--- src/rtl/data_pipe_buf_pkg.sv ---
// Shared helpers for data_pipe_buf: pointer/count width functions,
// the per-cycle transfer descriptor and reset constants.
package data_pipe_buf_pkg;

   // Width of a pointer that addresses DEPTH entries (never below 1 bit)
   function automatic int ptr_w(input int depth);
      return (depth > 1) ? $clog2(depth) : 1;
   endfunction

   // Width of a counter that must represent 0..DEPTH inclusive
   function automatic int cnt_w(input int depth);
      return $clog2(depth + 1);
   endfunction

   // What happens to the buffer in the current cycle
   typedef struct packed {
      logic push;
      logic pop;
      logic flush;
   } xfer_t;

   // in_ready stays low while reset is held; it rises on the first edge after release
   localparam logic RST_READY = 1'b0;
   localparam logic RST_VALID = 1'b0;

endpackage

--- src/rtl/data_pipe_buf_mem.sv ---
// Storage array for data_pipe_buf: DEPTH x WIDTH registers with one write
// port and one registered read port. The array itself has no reset; only
// the read register does, so out_data reads 0 straight out of reset.
// rd_bypass forwards the word being written this cycle into the read
// register, used when the incoming word becomes the head immediately.
module data_pipe_buf_mem
   import data_pipe_buf_pkg::*;
#(
   parameter int WIDTH = 8,
   parameter int DEPTH = 4
) (
   input  logic                     clk,
   input  logic                     reset_n,
   input  logic                     wr_en,
   input  logic [ptr_w(DEPTH)-1:0]  wr_addr,
   input  logic [WIDTH-1:0]         wr_data,
   input  logic                     rd_en,
   input  logic [ptr_w(DEPTH)-1:0]  rd_addr,
   input  logic                     rd_bypass,
   output logic [WIDTH-1:0]         rd_data
);

   logic [WIDTH-1:0] mem [DEPTH];

   // Write port: store the pushed word at the write pointer
   always_ff @(posedge clk) begin
      if (wr_en) begin
         mem[wr_addr] <= wr_data;
      end
   end

   // Registered read port: load the next head word, forwarding a same-cycle write
   always_ff @(posedge clk or negedge reset_n) begin
      if (!reset_n) begin
         rd_data <= '0;
      end else if (rd_en) begin
         rd_data <= rd_bypass ? wr_data : mem[rd_addr];
      end
   end

endmodule

--- src/rtl/data_pipe_buf.sv ---
// data_pipe_buf: registered FIFO buffer with valid/ready on both sides.
// Word pushed into an empty buffer is presented at out_data right after the
// push edge. in_ready is registered from the next count so there is no
// combinational path from out_ready to in_ready.
// Optional status block (level, almost_full, max_level, clr_stats) is built
// only when the macro DATA_PIPE_BUF_STATUS_EN is defined.
module data_pipe_buf
   import data_pipe_buf_pkg::*;
#(
   parameter int WIDTH     = 8,
   parameter int DEPTH     = 4,
   parameter int AF_THRESH = 3
) (
   input  logic                        clk,
   input  logic                        reset_n,
   input  logic                        flush,
   input  logic                        in_valid,
   input  logic [WIDTH-1:0]            in_data,
   output logic                        in_ready,
   output logic                        out_valid,
   output logic [WIDTH-1:0]            out_data,
   input  logic                        out_ready
`ifdef DATA_PIPE_BUF_STATUS_EN
   ,
   output logic [$clog2(DEPTH+1)-1:0]  level,
   output logic                        almost_full,
   output logic [$clog2(DEPTH+1)-1:0]  max_level,
   input  logic                        clr_stats
`endif
);

   localparam int PW = ptr_w(DEPTH);
   localparam int CW = cnt_w(DEPTH);

   logic [PW-1:0] wr_ptr, rd_ptr, wr_ptr_next, rd_ptr_next;
   logic [CW-1:0] count, count_next;
   xfer_t         xfer;
   logic          head_bypass;
   logic          head_load;

   assign xfer = '{push: in_valid & in_ready, pop: out_valid & out_ready, flush: flush};

   assign out_valid = (count != '0) ? 1'b1 : RST_VALID;

   // Incoming word becomes the head when nothing older remains after this cycle's pop
   assign head_bypass = xfer.push && (count == CW'(xfer.pop));
   // Refresh the head register whenever the buffer will hold a word; hold it otherwise
   assign head_load   = !xfer.flush && (count_next != '0);

   // Next-state pointers and count; flush discards any same-cycle push or pop
   always_comb begin
      wr_ptr_next = wr_ptr;
      rd_ptr_next = rd_ptr;
      count_next  = count;
      if (xfer.flush) begin
         wr_ptr_next = '0;
         rd_ptr_next = '0;
         count_next  = '0;
      end else begin
         if (xfer.push) wr_ptr_next = wr_ptr + PW'(1);
         if (xfer.pop)  rd_ptr_next = rd_ptr + PW'(1);
         count_next = count + CW'(xfer.push) - CW'(xfer.pop);
      end
   end

   // Pointer, count and in_ready registers
   always_ff @(posedge clk or negedge reset_n) begin
      if (!reset_n) begin
         wr_ptr   <= '0;
         rd_ptr   <= '0;
         count    <= '0;
         in_ready <= RST_READY;
      end else begin
         wr_ptr   <= wr_ptr_next;
         rd_ptr   <= rd_ptr_next;
         count    <= count_next;
         in_ready <= (count_next < CW'(DEPTH));
      end
   end

   data_pipe_buf_mem #(
      .WIDTH (WIDTH),
      .DEPTH (DEPTH)
   ) u_mem (
      .clk       (clk),
      .reset_n   (reset_n),
      .wr_en     (xfer.push & ~xfer.flush),
      .wr_addr   (wr_ptr),
      .wr_data   (in_data),
      .rd_en     (head_load),
      .rd_addr   (rd_ptr_next),
      .rd_bypass (head_bypass),
      .rd_data   (out_data)
   );

`ifdef DATA_PIPE_BUF_STATUS_EN
   // Status registers: occupancy, almost-full flag and high-water mark
   always_ff @(posedge clk or negedge reset_n) begin
      if (!reset_n) begin
         level       <= '0;
         almost_full <= 1'b0;
         max_level   <= '0;
      end else begin
         level       <= count_next;
         almost_full <= (count_next >= CW'(AF_THRESH));
         if (clr_stats) begin
            max_level <= level;
         end else if (level > max_level) begin
            max_level <= level;
         end
      end
   end
`endif

endmodule

--- config.mk ---
export PLATFORM = asap7
export DESIGN_NAME = data_pipe_buf
export DESIGN_NICKNAME = d
export VERILOG_FILES = /design/src/rtl/data_pipe_buf_pkg.sv /design/src/rtl/data_pipe_buf_mem.sv /design/src/rtl/data_pipe_buf.sv
export SDC_FILE = /design/constraint.sdc
export NUM_CORES = 1
export LEC_CHECK = 0
export ABC_AREA = 1
export BUFFER_PORTS_ARGS = -buffer_cell BUFx2_ASAP7_75t_R
export CELL_PAD_IN_SITES_DETAIL_PLACEMENT = 1
export CELL_PAD_IN_SITES_GLOBAL_PLACEMENT = 2
export CORE_MARGIN = 1.2
export CORE_UTILIZATION = 30
export CORNER = TC
export DETAILED_ROUTE_END_ITERATION = 16
export PLACE_DENSITY_LB_ADDON = 0.1
export SLEW_MARGIN = 20
export SYNTH_ARGS = -nofsm -noshare
export SYNTH_HDL_FRONTEND = slang
export SYNTH_SLANG_ARGS = --single-unit
--- constraint.sdc ---
# times in ps, capacitances in fF
create_clock -name clk -period 598 [get_ports clk]
set_input_delay 179.4 -clock clk [delete_from_list [all_inputs] [get_ports clk]]
set_output_delay 179.4 -clock clk [all_outputs]
set_load 2 [all_outputs]
# Word level (Yosys, flattened, before mapping)
# Memory sizes are Yosys's and may differ from the RTL's.
# Index checks and enable logic that the tools add are counted.
dict set report totals {
  ram_bits 32
  word_cells 31
  out_inout_bits 10
  n_memories 1
  reg_bits 16
}
# name depth width read_ports rd_ports_with_merged_regs wr line
set memory_table {}
lappend memory_table {u_mem.mem 4 8 1 0 1 data_pipe_buf_mem.sv:23} ;# logic [WIDTH-1:0] mem [DEPTH];
dict set report classes {
  bitwise_logic 4
  n_reduce_logical 6
  order_cmp 1
  addsub 4
  muxes 9
  eq_ne 1
}
# op n
set ops {}
lappend ops {{$mux 2} 4}
lappend ops {{$mux 8} 1}
lappend ops {{$reduce_bool 3->1} 2}
lappend ops {{$add 2x1->2 const B} 2}
lappend ops {{$add 3x1->3} 1}
lappend ops {{$and 1x1->1} 3}
lappend ops {{$eq 3x1->1} 1}
lappend ops {{$lt 3x3->1 const B} 1}
lappend ops {{$mux 1} 3}
lappend ops {{$mux 3} 1}
lappend ops {{$sub 3x1->3} 1}
lappend ops {{$logic_and 1x1->1} 2}
lappend ops {{$reduce_bool 2->1} 1}
lappend ops {{$logic_not 1->1} 1}
lappend ops {{$not 1->1} 1}

# Longest topological paths before layout
# Gate-level depths: netlist of run 1.
dict set report logic_depth {
  ltp_word 7
  ltp_mapped 15
  mapped_depth_nobuf 14
}

# Hierarchy
# From an unflattened synthesis of run 1, not the netlist that was laid out.
dict set report hier_totals {
  hier_cells 304
  hier_area_um2 38.068
}
# mod cells_each n_inst area_each_um2
set modules_own_cells {}
lappend modules_own_cells {data_pipe_buf_mem 257 1 31.128}
lappend modules_own_cells {data_pipe_buf 47 1 6.940}

# Worst setup path before layout of run 1
# No wires, ideal clock.
dict set report synth_timing {
  kind {input-to-reg}
  startpoint {input in_valid}
  endpoint {register u_mem.rd_data[0]}
  cell_stages 14
  required_ps 589.5
  setup_slack_ps 111.4
  setup_ps 8.5
  arrival_time_ps 478.1
  path_cell_list {AND2x4 > INVx2 > XOR2x1 > NAND2x2 > INVx3 > FAx1 > INVx1 > NOR2x1 > OR3x1 > BUFx8 > NAND2x2 > NOR2x2 > NAND2x1 > OAI21x1}
}
dict set report synth_via {
  elab_chain_cells 6
  elab_cells_between_ends 8
  cone_classes {add/sub (2); mux (2); bitwise (1); reduce/logical (3)}
}
# element line
set synth_rtl {}
lappend synth_rtl {{start: declaration} data_pipe_buf.sv:17} ;# input logic in_valid,
lappend synth_rtl {{$and 1x1->1 *} data_pipe_buf.sv:41} ;# assign xfer = '{push: in_valid & in_ready, pop: out_valid & out_ready, flush: flush};
lappend synth_rtl {{$add 3x1->3} data_pipe_buf.sv:62} ;# count_next = count + CW'(xfer.push) - CW'(xfer.pop);
lappend synth_rtl {{$sub 3x1->3} data_pipe_buf.sv:62}
lappend synth_rtl {{$mux 3} data_pipe_buf.sv:55} ;# if (xfer.flush) begin
lappend synth_rtl {{$reduce_bool 3->1} data_pipe_buf.sv:48} ;# assign head_load = !xfer.flush && (count_next != '0);
lappend synth_rtl {{$logic_and 1x1->1} data_pipe_buf.sv:48}
lappend synth_rtl {{end signal: assignment} data_pipe_buf_mem.sv:37} ;# rd_data <= rd_bypass ? wr_data : mem[rd_addr];
lappend synth_rtl {{end: declaration} data_pipe_buf_mem.sv:20} ;# output logic [WIDTH-1:0] rd_data
# Every way passes the cells marked *; elsewhere a longest branch is shown, timed or not.
# A chain may end at the register's enable or synchronous reset.

# Worst setup path in the final report of run 1
dict set report layout_timing {
  startpoint {input in_valid}
  endpoint {register u_mem.rd_data[2]}
}
# The elaborated chain is that of the path after synthesis.

==> results of run 1 <==
metrics by stage:
| stage | instance area (µm²) | util (%) | setup slack [ps] | instances |
|---|---|---|---|---|
| 2_1_floorplan | 41.6 | - | 111 | 334 |
| 3_3_place_gp | 44.5 | 33.8 | 86.4 | 426 |
| 3_5_place_dp | 44.5 | 33.8 | 82.1 | 426 |
| 4_1_cts | 45.3 | 34.4 | 147 | 434 |
| 5_1_grt | 45.3 | 34.4 | 134 | 434 |
| 6_report | 45.3 | 34.4 | 148 | 434 |
how the worst max path moves through the flow:
stage | startpoint | to | slack [ps] | cells after the start
4_1_cts | in_valid | u_mem.rd_data[0] | 147 | 14
2_1_floorplan | in_valid | u_mem.rd_data[0] | 111 | 14
3_3_place_gp | in_valid | u_mem.rd_data[6] | 86 | 14
5_1_grt | in_valid | u_mem.rd_data[0] | 134 | 14
3_5_place_dp | in_valid | u_mem.rd_data[7] | 82 | 14
6_report | in_valid | u_mem.rd_data[2] | 148 | 14
worst min-delay path, cell delays in order, from the launching register on:
cell,delay [ps]
DFFHQNx1,51
INVx1,11
AO21x1,21
registers in the layout (all words and copies together) (netlist names):
name           cells
in_ready           1
wr_ptr             2
count              3
rd_ptr             2
u_mem.rd_data      8
u_mem.mem         32
placed cells by master (no fill, tap or decap), types with 2 or more instances in the layout:
master,instances
DFFHQNx1,32
AND3x1,3
NAND2x1,21
XNOR2x2,2
DFFASRHQNx1,16
NAND2x2,3
NOR2x1,39
AOI21x1,11
OR3x1,2
INVx2,3
BUFx2,24
TIEHIx1,16
NAND3x1,34
NOR2x2,2
INVx1,57
BUFx4,5
OAI21x1,36
AO21x1,35
synthesized netlist by cell type, drive strengths merged:
master      n  share of area, %
INV        61               6.7
OR2         1              0.28
XOR2        1              0.43
OA21        1              0.25
AO21       35               7.5
NAND2      24               5.5
AND3        3              0.64
TIEHI       1              0.11
NOR2       41               9.0
DFFASRHQN  16                15
AND2        2              0.57
AOI21      11               3.1
OAI21      36                10
BUF        15               3.0
XNOR2       2              0.78
OR3         2              0.43
NAND3      34                13
DFFHQN     32                23
FA          1              0.50
report_power, final:
part | internal [mW] | total, mW | switching (mW)
registers | 0.159 | 0.175 | 0.0164
clock network | 0.0216 | 0.0528 | 0.0312
logic | 0.0910 | 0.253 | 0.162
total | 0.272 | 0.481 | 0.209
cell families after synthesis:
| kind of cell | synth area share (%) |
|---|---|
| buf+inv | 9.71 |
| other cells | 0.107 |
| fa+ha+maj | 0.498 |
| simple gates | 29.8 |
| flops | 37.6 |
| compound gates | 21.1 |
| xor+xnor | 1.21 |
routing by layer:
layer | GRT usage (%) | vias to the layer above | part of all wire (%)
M6 | 0 | 0 | 0
M7 | 0 | - | 0
M2 | 12.9 | 1405 | 48
M3 | 9.96 | 51 | 45
M4 | 2.00 | 14 | 4.5
M5 | 1.45 | 0 | 2.6
M1 | - | 1041 | -
layout make-up:
cell class	count	area (µm²)	area share (%)
timing repair buffer	23	1.69	3.73
clock buffer	8	0.773	1.71
tie	16	0.700	1.54
sequential	48	15.4	34.0
tap	84	2.45	5.41
inverter	61	2.74	6.05
multi-input combinational	194	21.6	47.6
==> results.sh, run 1 <==
export IMPL_portBuffers=22
export IMPL_nNetsFinal=363
export IMPL_die_y_um=14.1
export IMPL_skew_ps=2.89
export IMPL_fp_dieW_um=14.1
export IMPL_synth_warnings=1
export IMPL_regToRegSetupSlack_ps=168
export IMPL_hold_path_class="flop to flop"
export IMPL_worst_path_most_repeated_cell="NAND2x2"
export IMPL_root_buffer="BUFx4"
export IMPL_post_route_period_util_pct=75.3
export IMPL_arrival_ps=504
export IMPL_fmax_ghz=2.22
export IMPL_synthCells=319
export IMPL_cts_sinks=48
export IMPL_cts_buffers=5
export IMPL_cts_repair_resized=0
export IMPL_vias_per_cell=5.79
export IMPL_ctsLongestPathBuffers=2
export IMPL_clk_pin_slew_worst_paths_ps=27
export IMPL_drv_cap=0
export IMPL_tns_ps=0
export IMPL_crit_path_start_kind="primary input"
export IMPL_hold_end="u_mem.mem[0][6]"
export IMPL_ctsHoldBuffers=0
export IMPL_worst_pin_slew_ps=237
export IMPL_worstHoldStart="u_mem.mem[0][6]"
export IMPL_m4WireLength_um=36
export IMPL_final_hold_viol_count=0
export IMPL_rows=42
export IMPL_outcome="finished, final reports clean"
export IMPL_drt_first_pass_iters=2
export IMPL_power_density_mw_per_mm2=10600
export IMPL_cts_tree="done"
export IMPL_dp_hpwl_um=582
export IMPL_slew_viol_final=0
export IMPL_ios=23
export IMPL_first_iter_violations=22
export IMPL_vias=2511
export IMPL_grt_max_degree=18
export IMPL_synth_cell_types=26
export IMPL_m2_length_um=385
export IMPL_slew_headroom_pct=26.0
export IMPL_synth_area_um2=41.0
export IMPL_clk_latency_ps=59
export IMPL_postCtsSetupRepairBufs=0
export IMPL_timing_rr_start="count[1]"
export IMPL_leakagePower_nw=31.3
export IMPL_n_antenna_cell=0
export IMPL_drc=0
export IMPL_gp_congestion=0.518
export IMPL_postRouteAntennaNets=0
export IMPL_worstPathCellList="BUFx2 > AND2x4 > INVx2 > XOR2x1 > NAND2x2 > INVx3 > FAx1 > INVx1 > NOR2x1 > OR3x1 > NAND2x2 > NOR2x2 > NAND2x1 > OAI21x1"
export IMPL_crit_buf_inv=4
export IMPL_hold_ws_ps=67.3
export IMPL_overflow=0
export IMPL_wl_um=805
export IMPL_rsz0062_at_grt="no"
export IMPL_core_um2=132
export IMPL_critPathRequiredTime_ps=651
export IMPL_die_area_um2=198
export IMPL_ys_seq_area_share_pct=37.6
export IMPL_slowest_stage="OR3x1"
export IMPL_period_minus_slack_ps=450
export IMPL_grt_pass1_wl_um=1280
export IMPL_p_total_mw=0.481
export IMPL_r2r_cells=13
export IMPL_end_kind="flop"
export IMPL_timing_worst_setup_path_type="primary input to flop"
export IMPL_synth_seq_cells=48
export IMPL_ir_worst_vdd_mv=2.22
export IMPL_wl_m3_um=361
export IMPL_drive_above_1_share_pct=13.1
export IMPL_critical_path_top_delay_family="simple AND/OR/NAND/NOR gates"
export IMPL_setup_viol=0
export IMPL_n_fill_cell=796
export IMPL_crit_fanout=9
export IMPL_htreeDepth=2
export IMPL_cpPeakStageDelay_ps=41
export IMPL_start_util_pct=31.1
export IMPL_synth_area_per_cell_um2=0.128
export IMPL_wire_per_inst_um=1.85
export IMPL_r2r_end="u_mem.rd_data[4]"
export IMPL_grt_use_total_pct=5.37
export IMPL_whs_path_depth=2
export IMPL_grt_pass1_vias=2404
export IMPL_area_growth_pct=10.6
No activity file was read; power rests on OpenSTA's default activity.
==> run 2: changes to the inputs <==
==> constraint.sdc (replaced) <==
# times in ps, capacitances in fF
create_clock -name clk -period 466 [get_ports clk]
set_input_delay 139.8 -clock clk [delete_from_list [all_inputs] [get_ports clk]]
set_output_delay 139.8 -clock clk [all_outputs]
set_load 2 [all_outputs]
==> run 2 against run 1 <==
Compared with the run above: count of clock-buffer cells in the layout is the same; die area is the same; final area grew 1.7%; non-clock buffer count grew 7; via count shrank 0.28%; critical path depth shrank 2; cell count grew 1.6%; combinational power grew 32%; largest cell class unchanged; highest routed layer unchanged.
==> results.sh, run 2 (synthesis results as in run 1) <==
export IMPL_postRouteAntennaNets=0
export IMPL_clk_pin_slew_worst_paths_ps=28
export IMPL_drv_cap=0
export IMPL_crit_fanout=8
export IMPL_power_density_mw_per_mm2=13700
export IMPL_first_iter_violations=31
export IMPL_worst_path_most_repeated_cell="NAND2x2"
export IMPL_drt_first_pass_iters=3
export IMPL_end_kind="flop"
export IMPL_die_y_um=14.1
export IMPL_final_cells=441
export IMPL_critical_path_top_delay_family="simple AND/OR/NAND/NOR gates"
export IMPL_dp_hpwl_um=596
export IMPL_vias_per_cell=5.68
export IMPL_n_antenna_cell=0
export IMPL_core_um2=132
export IMPL_leakagePower_nw=32.6
export IMPL_htreeDepth=2
export IMPL_crit_buf_inv=2
export IMPL_regToRegSetupSlack_ps=75
export IMPL_overflow=0
export IMPL_top_register="u_mem.mem"
export IMPL_gp_congestion=0.517
export IMPL_outcome="finished, final reports clean"
export IMPL_drive_above_1_share_pct=14.8
export IMPL_skew_ps=3.99
export IMPL_grt_use_total_pct=5.39
export IMPL_switching_share_pct=43.0
export IMPL_start_util_pct=31.1
export IMPL_crit_path_start_kind="flop"
export IMPL_setup_viol=0
export IMPL_slew_headroom_pct=52.1
export IMPL_grt_pass1_wl_um=1310
export IMPL_ctsLongestPathBuffers=2
export IMPL_die_area_um2=198
export IMPL_drc=0
export IMPL_hold_ws_ps=67.3
export IMPL_final_hold_viol_count=0
export IMPL_final_cell_mix="INVx1 (57), NOR2x1 (39), OAI21x1 (36)"
export IMPL_cpPeakStageDelay_ps=91
export IMPL_dp_cells=433
export IMPL_portBuffers=22
export IMPL_layout_commonest_cell="INVx1"
export IMPL_r2r_end="u_mem.rd_data[6]"
export IMPL_ios=23
export IMPL_wl_m3_um=366
export IMPL_vias=2504
export IMPL_p_comb_share_pct=53.2
export IMPL_tns_ps=0
export IMPL_area_growth_pct=12.5
export IMPL_power_frac_seq_pct=35.8
export IMPL_hold_path_class="flop to flop"
export IMPL_ctsHoldBuffers=0
export IMPL_cts_buffers=5
export IMPL_power_frac_clock_pct=11.0
export IMPL_wl_um=817
export IMPL_r2r_cells=12
export IMPL_period_minus_slack_ps=391
export IMPL_slowest_stage="DFFASRHQNx1"
export IMPL_power_switching_mw=0.270
export IMPL_timing_rr_start="count[1]"
export IMPL_arrival_ps=445
export IMPL_worstSetupEndpoint="u_mem.rd_data[6]"
export IMPL_grt_pass1_vias=2518
export IMPL_largest_register_ffs=32
export IMPL_cts_tree="done"
export IMPL_m4WireLength_um=29
export IMPL_slew_viol_final=0
export IMPL_intPower_mw=0.359
export IMPL_nNetsFinal=370
export IMPL_critPathRequiredTime_ps=520
export IMPL_cts_sinks=48
export IMPL_place_ws_ps=15.2
export IMPL_cts_repair_resized=0
export IMPL_reg_top3="u_mem.mem x32, u_mem.rd_data x8, count x3"
export IMPL_wire_per_inst_um=1.85
export IMPL_rows=42
export IMPL_p_total_mw=0.629
export IMPL_worst_pin_slew_ps=153
export IMPL_grt_max_degree=18
export IMPL_post_route_period_util_pct=84.0
export IMPL_rsz0062_at_grt="no"
export IMPL_worst_slack_ps=74.7
export IMPL_cp_depth=12
export IMPL_timing_worst_setup_path_type="flop to flop"
export IMPL_clk_latency_ps=59
export IMPL_cp_startpoint="count[1]"
export IMPL_fmax_ghz=2.56
export IMPL_ir_worst_vdd_mv=2.99
export IMPL_m2_length_um=401
export IMPL_worstPathCellList="NAND2x2 > OAI21x1 > XOR2x1 > NAND2x2 > INVx3 > FAx1 > NOR2x1 > INVx1 > NAND2x2 > NOR2x2 > NAND2x1 > OAI21x1"
export IMPL_root_buffer="BUFx4"
export IMPL_postCtsSetupRepairBufs=0
export IMPL_fp_dieW_um=14.1
==> run 2: cell count changes in the layout (fill, tap and decap cells not counted) <==
cell / change
BUFx2: -1
BUFx3: +5
BUFx4f: +1
BUFx6f: +2
==> run 2: per-stage QoR <==
step	instance area, µm²	utilization, %
4_1_cts	46.1	35.0
5_1_grt	46.1	35.0
6_report	46.1	35.0
2_1_floorplan	41.6	-
3_3_place_gp	45.3	34.4
3_5_place_dp	45.3	34.4
==> run 2: worst reg2reg max path, stage delays in order (launching register included) <==
cell	delay, ps
DFFASRHQNx1	91
NAND2x2	34
OAI21x1	22
XOR2x1	34
NAND2x2	17
INVx3	12
FAx1	53
NOR2x1	20
INVx1	17
NAND2x2	19
NOR2x2	27
NAND2x1	26
OAI21x1	13
==> run 2: final cells by class <==
type,count,area [µm²]
repair buffers,30,2.42
well taps,84,2.45
multi-input cells,194,21.6
inverters,61,2.74
flip-flops and latches,48,15.4
fillers,788,85.6
clock buffers,8,0.816
tie cells,16,0.700
==> run 2: layer usage <==
layer | GRT usage [%] | share of wire, % | up-vias
M1 | - | - | 1055
M2 | 13.3 | 49 | 1386
M3 | 10.1 | 45 | 47
M4 | 1.45 | 3.5 | 16
M5 | 1.45 | 2.4 | 0
M6 | 0 | 0 | 0
M7 | 0 | 0 | -
==> run 2: worst min path at each step <==
stage,to,from,cells after the start
after detailed placement,u_mem.mem[2][6],u_mem.mem[2][6],2
after global routing,u_mem.mem[0][1],u_mem.mem[0][1],2
after CTS,u_mem.mem[2][6],u_mem.mem[2][6],2
after floorplan,u_mem.mem[0][6],u_mem.mem[0][6],2
final,u_mem.mem[0][3],u_mem.mem[0][3],2
after global placement,u_mem.mem[0][5],u_mem.mem[0][5],2
==> run 2: power groups by stage <==
stage	logic, mW	registers [mW]	clock network (mW)
4_1_cts	0.342	0.226	0.0710
6_report	0.335	0.225	0.0691
3_5_place_dp	0.340	0.231	0
5_1_grt	0.357	0.228	0.0745
2_1_floorplan	0.294	0.229	0
3_3_place_gp	0.338	0.231	0
==> run 3: changes to the inputs <==
--- a/config.mk
+++ b/config.mk
@@ -5,7 +5,7 @@
 export SDC_FILE = /design/constraint.sdc
 export NUM_CORES = 1
 export LEC_CHECK = 0
-export ABC_AREA = 1
+export ABC_AREA = 0
 export BUFFER_PORTS_ARGS = -buffer_cell BUFx2_ASAP7_75t_R
 export CELL_PAD_IN_SITES_DETAIL_PLACEMENT = 1
 export CELL_PAD_IN_SITES_GLOBAL_PLACEMENT = 2
==> constraint.sdc (replaced) <==
# times in ps, capacitances in fF
create_clock -name clk -period 340 [get_ports clk]
set_input_delay 102 -clock clk [delete_from_list [all_inputs] [get_ports clk]]
set_output_delay 102 -clock clk [all_outputs]
set_load 2 [all_outputs]
==> run 3 against run 2 <==
Compared with the run above: sequential power up 46%; worst setup slack worse by 72 ps; total power up 32%; flip-flop and latch count unchanged; clock power up 27%; clock skew up 0.42 ps; final area down 8.5%; die area down 13%.
==> results.sh, run 3 <==
export IMPL_outcome="finished, final reports clean"
export IMPL_wl_um=785
export IMPL_htreeDepth=2
export IMPL_synth_area_um2=34.8
export IMPL_drive_above_1_share_pct=41.1
export IMPL_die_y_um=13.2
export IMPL_ys_async_sr_fraction_pct=33.3
export IMPL_first_iter_violations=43
export IMPL_crit_path_start_kind="flop"
export IMPL_cts_tree="done"
export IMPL_hold_path_class="primary input to async pin"
export IMPL_ctsHoldBuffers=0
export IMPL_start_util_pct=30.9
export IMPL_power_density_mw_per_mm2=19600
export IMPL_ys_seq_area_share_pct=44.3
export IMPL_worst_pin_slew_ps=81.2
export IMPL_tns_ps=0
export IMPL_slew_headroom_pct=74.6
export IMPL_gp_congestion=0.531
export IMPL_synth_top_area_share_pct=26.8
export IMPL_grt_max_degree=18
export IMPL_synth_warnings=1
export IMPL_cts_buffers=5
export IMPL_post_route_period_util_pct=99.1
export IMPL_top_register="u_mem.mem"
export IMPL_fin_area_um2=42.2
export IMPL_area_growth_pct=21.3
export IMPL_root_buffer="BUFx4"
export IMPL_core_um2=113
export IMPL_drv_cap=0
export IMPL_vias_per_cell=6.10
export IMPL_grt_pass1_wl_um=1230
export IMPL_synth_area_leaders="DFFHQNx1 (27%), DFFASRHQNx1 (17%), OA21x2 (10%)"
export IMPL_grt_use_total_pct=5.54
export IMPL_dp_cells=378
export IMPL_synth_cell_types=33
export IMPL_final_hold_viol_count=0
export IMPL_dp_hpwl_um=542
export IMPL_synth_area_per_cell_um2=0.140
export IMPL_vias=2403
export IMPL_grt_pass1_vias=2312
export IMPL_crit_buf_inv=2
export IMPL_drc=0
export IMPL_final_cell_mix="OA21x2 (35), NAND2x1 (34), BUFx3 (32), DFFHQNx1 (32), AO21x1 (27)"
export IMPL_yosys_cell_count_top_type="OA21x2"
export IMPL_synth_largest_area_cell="DFFHQNx1"
export IMPL_die_area_um2=173
export IMPL_n_fill_cell=676
export IMPL_critical_path_top_delay_family="compound AO/OA/AOI/OAI gates"
export IMPL_ios=23
export IMPL_place_area_um2=40.6
export IMPL_p_total_mw=0.828
export IMPL_rows=39
export IMPL_cts_repair_resized=0
export IMPL_place_ws_ps=-66.5
export IMPL_synthCells=249
export IMPL_drt_first_pass_iters=4
export IMPL_synth_common_cells="OA21x2 (35), NAND2x1 (34), DFFHQNx1 (32)"
export IMPL_portBuffers=22
export IMPL_synth_seq_cells=48
export IMPL_crit_fanout=8
export IMPL_slew_viol_final=0
export IMPL_fmax_ghz=2.97
export IMPL_period_minus_slack_ps=337
export IMPL_end_kind="flop"
export IMPL_largest_register_ffs=32
export IMPL_clk_pin_slew_worst_paths_ps=28
export IMPL_nNetsFinal=329
export IMPL_worst_slack_ps=3.13
export IMPL_reg_top3="u_mem.mem x32, u_mem.rd_data x8, count x3"
export IMPL_rsz0062_at_grt="yes"
export IMPL_worstPathCellList="OR3x1 > AO21x1 > INVx1 > FAx1 > BUFx3 > AOI21x1 > AO31x2 > OA211x2 > AOI221x1"
export IMPL_ctsLongestPathBuffers=2
export IMPL_cts_sinks=48
export IMPL_arrival_ps=376
export IMPL_setup_viol=0
export IMPL_hold_ws_ps=48.8
export IMPL_timing_worst_setup_path_type="flop to flop"
export IMPL_overflow=0
export IMPL_n_antenna_cell=0
export IMPL_final_cells=394
export IMPL_fp_dieW_um=13.2
export IMPL_cpPeakStageDelay_ps=69
export IMPL_slowest_stage="DFFASRHQNx1"
export IMPL_wire_per_inst_um=1.99
export IMPL_synth_main_ff_cell="DFFHQNx1"
export IMPL_leakagePower_nw=34.1
export IMPL_clk_latency_ps=58
export IMPL_critPathRequiredTime_ps=379
export IMPL_layout_commonest_cell="OA21x2"
export IMPL_skew_ps=4.41
export IMPL_ir_worst_vdd_mv=5.30
export IMPL_postRouteAntennaNets=0
export IMPL_post_route_util_pct=37.5
run 3: what timing repair did:
action                     CTS  global route
setup buffers                3             4
setup endpoints to repair    8             8
gates cloned                 1             0
pin swaps                    1             4
hold endpoints to repair     0             0
run 3: report_power, final:
group,switching [mW],internal [mW]
Clock,0.0539,0.0338
Sequential,0.0479,0.281
Combinational,0.183,0.228
run 3: cell type report:
cell class | count | area (µm²) | area share [%]
Sequential cell | 48 | 15.4 | 36.5
Tap cell | 78 | 2.27 | 5.39
Clock buffer | 7 | 0.656 | 1.56
Tie cell | 16 | 0.700 | 1.66
Timing Repair Buffer | 57 | 4.84 | 11.5
Clock inverter | 1 | 0.0729 | 0.173
Multi-Input combinational cell | 158 | 16.8 | 39.8
Inverter | 29 | 1.47 | 3.49
run 3: cell families after synthesis:
group,count (synthesis),share of synthesized area [%]
adders and majority gates,1,0.587
other,1,0.126
buffers and inverters,43,8.01
DFF,48,44.3
xor gates and xnor gates,3,1.38
AOI/OAI and AO/OA,83,26.9
and+or+nand+nor,70,18.7
run 3: path summary, 6_finish.rpt:
path | start | endpoint | slack [ps] | cells past startpoint
worst max-delay path | in_ready | u_mem.rd_data[2] | 3 | 9
worst min-delay path | reset_n | u_mem.rd_data[1] | 49 | 1
worst max register to register | in_ready | u_mem.rd_data[2] | 3 | 9
worst min register to register | u_mem.rd_data[1] | u_mem.rd_data[1] | 65 | 1
max in group asynchronous | reset_n | u_mem.rd_data[7] | 268 | 1
min in group clk | flush | count[1] | 63 | 2
run 3: routing by layer:
layer / wire [µm] / vias to the layer above / GRT usage [%]
M2: 353 / 1368 / 13.1
M3: 389 / 59 / 11.1
M4: 27 / 17 / 1.33
M7: 0 / - / 0
M5: 14 / 0 / 1.25
M6: 0 / 0 / 0
M1: - / 959 / -
